`config.mk`:
```
export PLATFORM = ihp-sg13g2
export DESIGN_NAME = lfsr_step_gen
export DESIGN_NICKNAME = d
export VERILOG_FILES = /design/src/rtl/lfsr_step_gen.sv
export SDC_FILE = /design/constraint.sdc
export NUM_CORES = 1
export LEC_CHECK = 0
export ABC_AREA = 1
export BUFFER_PORTS_ARGS = -buffer_cell sg13g2_buf_2
export CORE_ASPECT_RATIO = 1.1
export CORE_MARGIN = 20
export CORE_UTILIZATION = 62
export CTS_CLUSTER_DIAMETER = 200
export DETAILED_ROUTE_END_ITERATION = 7
export PLACE_DENSITY = 0.86
export SYNTH_ARGS = -nofsm -noshare
export SYNTH_HDL_FRONTEND = slang
export SYNTH_SLANG_ARGS = --single-unit
```
`constraint.sdc`:
```
create_clock -name clk -period 2.66 [get_ports clk]
set_input_delay 0.266 -clock clk [delete_from_list [all_inputs] [get_ports clk]]
set_output_delay 0.266 -clock clk [all_outputs]
set_load 0.05 [all_outputs]
```
`src/rtl/lfsr_step_gen.sv`:
```
// lfsr_step_gen: 8-bit maximal-length LFSR stepped by a debounced pushbutton
// and/or a free-running auto-step prescaler, with a synchronous seed load.
`timescale 1ns/1ps

module lfsr_step_gen #(
  parameter int unsigned DEB_CYCLES = 16,
  parameter int unsigned AUTO_DIV   = 1000000
) (
  input  logic       clk,
  input  logic       rst_n,
  input  logic       btn,
  input  logic       auto_en,
  input  logic       load,
  input  logic [7:0] seed,
  output logic [7:0] q,
  output logic [3:0] hex_hi,
  output logic [3:0] hex_lo,
  output logic       step_pulse
);

  localparam int unsigned DEB_W = 16;
  localparam int unsigned PRE_W = 24;
  localparam logic [DEB_W-1:0] DEB_LAST = DEB_W'(DEB_CYCLES - 1);
  localparam logic [PRE_W-1:0] PRE_LAST = PRE_W'(AUTO_DIV - 1);

  logic             s1;
  logic             s2;
  logic             deb;
  logic             deb_d;
  logic [DEB_W-1:0] deb_cnt;
  logic [PRE_W-1:0] pre_cnt;
  logic             btn_rise;
  logic             tick;
  logic             step_req;
  logic [7:0]       lfsr_next;
  logic [7:0]       q_nxt;
  logic             pulse_nxt;

  // Two-flop synchronizer for the asynchronous button input
  always_ff @(posedge clk) begin
    if (!rst_n) begin
      s1 <= 1'b0;
      s2 <= 1'b0;
    end else begin
      s1 <= btn;
      s2 <= s1;
    end
  end

  // Debouncer: level follows s2 only after DEB_CYCLES consecutive mismatches
  always_ff @(posedge clk) begin
    if (!rst_n) begin
      deb     <= 1'b0;
      deb_d   <= 1'b0;
      deb_cnt <= '0;
    end else begin
      deb_d <= deb;
      if (s2 != deb) begin
        if (deb_cnt == DEB_LAST) begin
          deb     <= s2;
          deb_cnt <= '0;
        end else begin
          deb_cnt <= deb_cnt + DEB_W'(1);
        end
      end else begin
        deb_cnt <= '0;
      end
    end
  end

  // Auto-step prescaler: wraps 0..AUTO_DIV-1 while enabled, parked at 0 otherwise
  always_ff @(posedge clk) begin
    if (!rst_n) begin
      pre_cnt <= '0;
    end else if (!auto_en) begin
      pre_cnt <= '0;
    end else if (pre_cnt == PRE_LAST) begin
      pre_cnt <= '0;
    end else begin
      pre_cnt <= pre_cnt + PRE_W'(1);
    end
  end

  // Step request: both sources merge into one step when they coincide
  always_comb begin
    btn_rise = deb & ~deb_d;
    tick     = (pre_cnt == PRE_LAST);
    step_req = btn_rise | (auto_en & tick);
  end

  // Next LFSR value (x^8+x^4+x^3+x^2+1, right shift) with all-zero escape
  always_comb begin
    lfsr_next = 8'h01;
    if (q != 8'h00) begin
      lfsr_next = {q[4] ^ q[3] ^ q[2] ^ q[0], q[7:1]};
    end
  end

  // Load beats step beats hold; a step lost to a load is dropped
  always_comb begin
    q_nxt     = q;
    pulse_nxt = 1'b0;
    if (load) begin
      q_nxt = (seed == 8'h00) ? 8'h01 : seed;
    end else if (step_req) begin
      q_nxt     = lfsr_next;
      pulse_nxt = 1'b1;
    end
  end

  // LFSR state and step indicator registers
  always_ff @(posedge clk) begin
    if (!rst_n) begin
      q          <= 8'h01;
      step_pulse <= 1'b0;
    end else begin
      q          <= q_nxt;
      step_pulse <= pulse_nxt;
    end
  end

  assign hex_hi = q[7:4];
  assign hex_lo = q[3:0];

endmodule

```
==> flow_summary.yaml, run 1 <==
run_status:
  outcome: "completed"
global_routing:
  grt_usage: 0.06380
  grt_pass1_wl_um: 12060
  grt_overflow: 0
  metal3_usage: 0.08644
  grt_max_degree: 9
  antenna_found_initial: 0
  grt_pass1_vias: 2111
  use_metal4: 0
  busiest_layer: "Metal2"
  grt_use_metal2: 0.1814
yosys:
  avgSynthCellArea_sq_um: 15.52
  ys_warn_count: 1
  ys_seq_elements: 53
  synthXorXnorAreaFrac: 0.01235
  synthCells: 303
  synth-simple-area-share: 0.3045
  synth_compound_area_frac: 0.04900
  synth_area_sq_mm: 0.004701
  synthMuxAreaShare: 0.003860
  synth_comb_area_leader: "simple AND/OR/NAND/NOR gates"
  synth_seq_area_share: 0.5523
  yosysUniqueCellTypes: 26
clock_tree:
  insertion_delay_ns: 0.23
  cts_tree: "built"
  hold_buffers: 0
  clockBufferDepth: 2
  root_buffer: "buf_4"
  ctsResizeCount: 0
  cts_setup_buffers: 0
  cts.clk_slew.worst_paths_ns: 0.05
  clock_sinks: 53
  cts_made_buffers: 9
  ctsHtreeMaxLevel: 3
timing:
  drv_fanout: 0
  slew_headroom: 0.8998
  slew_viol_final: 0
  setup_slack_ns: 0.7592
  skew_ns: 0.008648
  hold_viol: 0
  min_period_ns: 1.901
  rsz0062_at_grt: "false"
  max_slew.worst_pin.slew_ns: 0.2513
  fin_setup_tns_ns: 0
  post-route-period-util: 0.7146
  setup_viol: 0
  fmax_ghz: 0.5261
hold_path:
  holdPathEnd: "s1"
  hold-path-cell-count: 3
  hold_path_class: "primary input to flip-flop"
  holdCritStartpoint: "btn"
floorplan:
  initial_core_util: 0.6550
  n_tap_cell: 0
  io_pins: 30
  die_area_sq_mm: 0.01616
  fp.dieH_um: 131.3
  fp.coreArea_sq_mm: 0.007178
  die_w_um: 123.0
  fp-row-count: 23
worst_setup_path:
  path_buf_inv: 2
  cpMostUsedCell: "nor3_2"
  cp.arrival_ns: 2.01
  crit_chain: "inv_8 -> nor3_2 -> nand4_1 -> nor3_2 -> nand3_1 -> nor3_2 -> nand3_1 -> nor3_2 -> inv_2 -> nor2b_2 -> nor2_2 -> nor2_2"
  cp_top_family: "simple AND/OR/NAND/NOR gates"
  worstSetupStartpointType: "flip-flop"
  cpMaxStageDelayCell: "dfrbpq_1"
  end_kind: "flip-flop"
  slowest_delay_ns: 0.27
  path_max_fanout: 6
  reg2reg_from: "pre_cnt[2]"
  r2r_end: "pre_cnt[21]"
  reg2reg_slack_ns: 0.76
  worst_ep_required_time_ns: 2.76
  reg2reg_depth: 12
  critical_path_class: "flip-flop to flip-flop"
drt:
  wire_per_inst_um: 18.52
  vias_per_cell: 5.259
  drt_iter0_markers: 128
  dr.pass1.iters: 4
  drc: 0
  drtAntennaViolNets: 0
  wl_um: 7223
  via_count: 2051
cells_and_area:
  num_antenna_cells: 0
  layout_common_cells: "dfrbpq_1 (53), tiehi (53), nor2_1 (45), inv_1 (43), nor3_1 (36)"
  area_delta_synth_final_pct: 15.82
  nFillCells: 320
  multi_input_area_sq_mm: 0.001738
  nets: 402
  ff_latch_area_sq_mm: 0.002596
  post_route_cells_drive_above_1_share: 0.1436
  finish.utilization: 0.7586
placement:
  port_buffers: 29
  gp_congestion: 0.5232
  pre_cts_ws_ns: 0.8288
  place_hpwl_um: 5839
power_and_ir_drop:
  p_seq_frac: 0.742
  swShare: 0.1582
  p_sw_mw: 0.2326
  combinationalPowerShare: 0.058
  max-vdd-ir-drop_uv: 2303
  p_int_mw: 1.238
  p_per_area_mw_per_mm2: 270.1
  p_clk_frac: 0.200
  leakagePower_nw: 130.2
run:
  drv_cap: 0
==> Yosys cell counts <==
| library cell | count | area [sq um] |
|---|---|---|
| nand2b_1 | 3 | 27.22 |
| inv_2 | 2 | 14.52 |
| o21ai_1 | 13 | 117.9 |
| nand2_1 | 30 | 217.7 |
| xor2_1 | 1 | 14.52 |
| xnor2_1 | 3 | 43.55 |
| nor3_2 | 8 | 130.6 |
| a21oi_1 | 10 | 90.72 |
| buf_1 | 15 | 108.9 |
| nor2_1 | 45 | 326.6 |
| tiehi | 1 | 7.258 |
| nor3_1 | 36 | 326.6 |
| dfrbpq_1 | 53 | 2596 |
| nor2_2 | 2 | 21.77 |
| or4_1 | 1 | 14.52 |
| nand3_1 | 8 | 72.58 |
| and2_1 | 3 | 27.22 |
| nor2b_2 | 3 | 38.10 |
| a22oi_1 | 2 | 21.70 |
| inv_8 | 1 | 18.14 |
| nor2b_1 | 6 | 54.43 |
| inv_1 | 40 | 217.7 |
| nand2_2 | 2 | 21.77 |
| nor4_1 | 8 | 87.09 |
| mux2_1 | 1 | 18.14 |
| nand4_1 | 6 | 65.32 |
==> power groups by stage <==
stage | registers [mW] | logic (mW) | clock network (mW)
after floorplan | 1.12 | 0.0489 | 0
after global placement | 1.11 | 0.0822 | 0
after detailed placement | 1.11 | 0.0838 | 0
after CTS | 1.09 | 0.0840 | 0.302
after global routing | 1.09 | 0.0923 | 0.328
final | 1.09 | 0.0850 | 0.294
==> registers in the layout (all words and copies together), names as in the netlist <==
name	cells
step_pulse	1
q	8
deb	1
s1	1
pre_cnt	24
s2	1
deb_cnt	16
deb_d	1
==> stage by stage <==
stage | cells | instance area (sq um) | total power [mW] | hold slack (ns)
floorplan | 355 | 5079 | 1.166 | 0.2412
CTS | 390 | 5445 | 1.476 | 0.1776
global placement | 378 | 5298 | 1.188 | 0.2453
global route | 390 | 5445 | 1.510 | 0.1742
finish | 390 | 5445 | 1.470 | 0.1874
detailed placement | 378 | 5298 | 1.190 | 0.2677
==> tightest hold or removal path, stage by stage <==
cell	delay, ns
buf_2	0.06
nand2_1	0.03
inv_1	0.03
==> cell type report <==
type,instances,area share
clock buffers,9,0.02399
tie cells,53,0.07064
flip-flops and latches,53,0.4768
repair buffers,38,0.06031
inverters,43,0.04598
multi-input cells,191,0.3192
clock inverters,3,0.002999
==> how the worst max path moves through the flow <==
stage | start | to | slack (ns) | depth (start not counted)
2_1_floorplan | pre_cnt[2] | pre_cnt[21] | 1.10 | 12
3_3_place_gp | pre_cnt[2] | pre_cnt[21] | 0.96 | 12
3_5_place_dp | pre_cnt[2] | pre_cnt[21] | 0.83 | 12
4_1_cts | pre_cnt[2] | pre_cnt[21] | 0.78 | 12
5_1_grt | pre_cnt[2] | pre_cnt[21] | 0.58 | 12
6_report | pre_cnt[2] | pre_cnt[21] | 0.76 | 12
==> kinds of logic (layout without fill, tap and decap cells) <==
kind of cell	count (synthesis)	after routing
buffers and inverters	58	93
AND/OR/NAND/NOR	161	161
flip-flops	53	53
multiplexers	1	1
AO/OA/AOI/OAI	25	25
other	1	53
XOR/XNOR	4	4
==> layer usage <==
metal	routed length, um	vias up	part of all wire
Metal1	-	1140	-
Metal2	4330	884	0.60
Metal3	2744	27	0.38
Metal4	148	0	0.020
Metal5	0	-	0
Note: power is estimated with default switching activity, not from simulation.
==> run 2, diff against run 1 <==
--- a/config.mk
+++ b/config.mk
@@ -9,10 +9,10 @@
 export BUFFER_PORTS_ARGS = -buffer_cell sg13g2_buf_2
 export CORE_ASPECT_RATIO = 1.1
 export CORE_MARGIN = 20
-export CORE_UTILIZATION = 62
+export CORE_UTILIZATION = 52
 export CTS_CLUSTER_DIAMETER = 200
 export DETAILED_ROUTE_END_ITERATION = 7
-export PLACE_DENSITY = 0.86
+export PLACE_DENSITY = 0.77
 export SYNTH_ARGS = -nofsm -noshare
 export SYNTH_HDL_FRONTEND = slang
 export SYNTH_SLANG_ARGS = --single-unit
==> constraint.sdc (replaced) <==
create_clock -name clk -period 1.7 [get_ports clk]
set_input_delay 0.17 -clock clk [delete_from_list [all_inputs] [get_ports clk]]
set_output_delay 0.17 -clock clk [all_outputs]
set_load 0.05 [all_outputs]
==> flow_summary.yaml, run 2 (synthesis results as in run 1) <==
cells_and_area:
  multi_input_area_sq_mm: 0.001773
  final_common_cell: "tiehi"
  largest-register: "pre_cnt"
  post_route_cells_drive_above_1_share: 0.1687
  nets: 421
  layout_common_cells: "tiehi (53), dfrbpq_1 (50), nor2_1 (44), inv_1 (43), nor3_1 (35)"
  nFillCells: 438
  largest_reg_flops: 24
  num_antenna_cells: 0
  largestRegisters: "pre_cnt (24), deb_cnt (16), q (8)"
  ff_latch_area_sq_mm: 0.002602
  fin_area_sq_mm: 0.005630
  layout.cells.non_filler: 409
  area_delta_synth_final_pct: 19.76
global_routing:
  antenna_found_initial: 0
  grt_max_degree: 9
  grt_pass1_wl_um: 10860
  grt_overflow: 0
  grt_usage: 0.05258
  grt_pass1_vias: 2037
clock_tree:
  clock_sinks: 53
  cts.clk_slew.worst_paths_ns: 0.05
  insertion_delay_ns: 0.24
  cts_made_buffers: 9
  cts_tree: "built"
  clockBufferDepth: 2
  root_buffer: "buf_4"
  ctsHtreeMaxLevel: 3
placement:
  place_area_sq_mm: 0.005334
  dp_cells: 383
  gp_congestion: 0.5482
  place_hpwl_um: 5257
  port_buffers: 29
timing:
  drv_fanout: 0
  hold_viol: 0
  post-route-period-util: 0.9404
  slew_headroom: 0.8724
  slew_viol_final: 0
  min_period_ns: 1.599
  fin_setup_tns_ns: 0
  setup_viol: 0
  fmax_ghz: 0.6255
  max_slew.worst_pin.slew_ns: 0.3199
  skew_ns: 0.005016
  rsz0062_at_grt: "true"
worst_setup_path:
  end_kind: "flip-flop"
  worstSetupStartpointType: "flip-flop"
  cpMaxStageDelayCell: "dfrbpq_1"
  worst_ep_required_time_ns: 1.82
  reg2reg_from: "pre_cnt[3]"
  critical_path_class: "flip-flop to flip-flop"
  reg2reg_depth: 13
  path_max_fanout: 6
  crit_chain: "inv_2 -> nor3_2 -> nand4_1 -> nor3_2 -> nand3_1 -> nor3_2 -> nand3_1 -> buf_4 -> nor3_2 -> inv_2 -> nor2b_2 -> nor2_2 -> nor2_2"
  slowest_delay_ns: 0.21
  r2r_end: "pre_cnt[21]"
  endpoint: "pre_cnt[21]"
  crit_start: "pre_cnt[3]"
  reg2reg_slack_ns: 0.10
  cp.arrival_ns: 1.72
  cpMostUsedCell: "nor3_2"
hold_path:
  hold_path_class: "primary input to flip-flop"
floorplan:
  fp.coreArea_sq_mm: 0.008528
  fp.dieH_um: 139.7
  io_pins: 30
  initial_core_util: 0.5513
  die_w_um: 130.7
  fp-row-count: 25
  die_area_sq_mm: 0.01826
  n_tap_cell: 0
drt:
  drtAntennaViolNets: 0
  vias_per_cell: 5.127
  wl_um: 6931
  dr.pass1.iters: 4
  drt_iter0_markers: 113
  wire_per_inst_um: 16.95
  drc: 0
  via_count: 2097
power_and_ir_drop:
  p_sw_mw: 0.3581
  p_per_area_mw_per_mm2: 407.9
  p_seq_frac: 0.744
  p_clk_frac: 0.198
  power.total_mw: 2.296
  p_int_mw: 1.938
  max-vdd-ir-drop_uv: 2914
  combinationalPowerShare: 0.058
  swShare: 0.1560
  leakagePower_nw: 202.1
run:
  drv_cap: 0
run_status:
  outcome: "completed"
==> run 2: stage by stage <==
step | util | hold WS, ns | setup slack [ns]
2_1_floorplan | - | 0.2412 | 0.1390
3_3_place_gp | 0.6255 | 0.2461 | 0.02690
3_5_place_dp | 0.6255 | 0.2474 | -0.03310
4_1_cts | 0.6445 | 0.06977 | 0.02241
5_1_grt | 0.6602 | 0.05396 | -0.03036
6_report | 0.6602 | 0.07900 | 0.1014
==> run 2: cell type report <==
cell class,instances,area share
Clock buffer,9,0.02320
Clock inverter,3,0.002900
Inverter,43,0.04447
Multi-Input combinational cell,191,0.3149
Sequential cell,53,0.4621
Tie cell,53,0.06832
Timing Repair Buffer,57,0.08411
==> run 2: how the worst min path moves through the flow <==
| stage | cells after the start | end | start |
|---|---|---|---|
| after floorplan | 2 | s2 | s1 |
| after global placement | 2 | s2 | s1 |
| after detailed placement | 2 | s2 | s1 |
| after CTS | 3 | s1 | btn |
| after global routing | 3 | s1 | btn |
| final | 3 | s1 | btn |
==> run 2: power by group through the flow <==
| stage | clock, mW | combinational [mW] | sequential [mW] |
|---|---|---|---|
| after floorplan | 0 | 0.0764 | 1.75 |
| after global placement | 0 | 0.130 | 1.73 |
| after detailed placement | 0 | 0.131 | 1.73 |
| after CTS | 0.473 | 0.131 | 1.71 |
| after global routing | 0.515 | 0.145 | 1.71 |
| final | 0.456 | 0.133 | 1.71 |
==> run 2: timing repair <==
action | CTS | global route
setup buffers | 1 | 13
gates cloned | 0 | 0
gates resized for setup | 1 | 11
pin swaps | 1 | 11
endpoints found under the setup margin | 1 | 8
hold buffers | 0 | 0
==> run 2: routing by layer <==
layer   vias to the layer above  track usage  routed length (um)
Metal5                        -            0                   0
Metal4                        0            0                 197
Metal3                       34      0.08285                3052
Metal2                      883       0.1343                3681
Metal1                     1180            -                   -
==> run 2: worst max-delay path, delay by kind of cell (launching register included) <==
family                 cells  cell delay, ns
buffers and inverters      3            0.21
DFF                        1            0.21
and+or+nand+nor           10            1.08
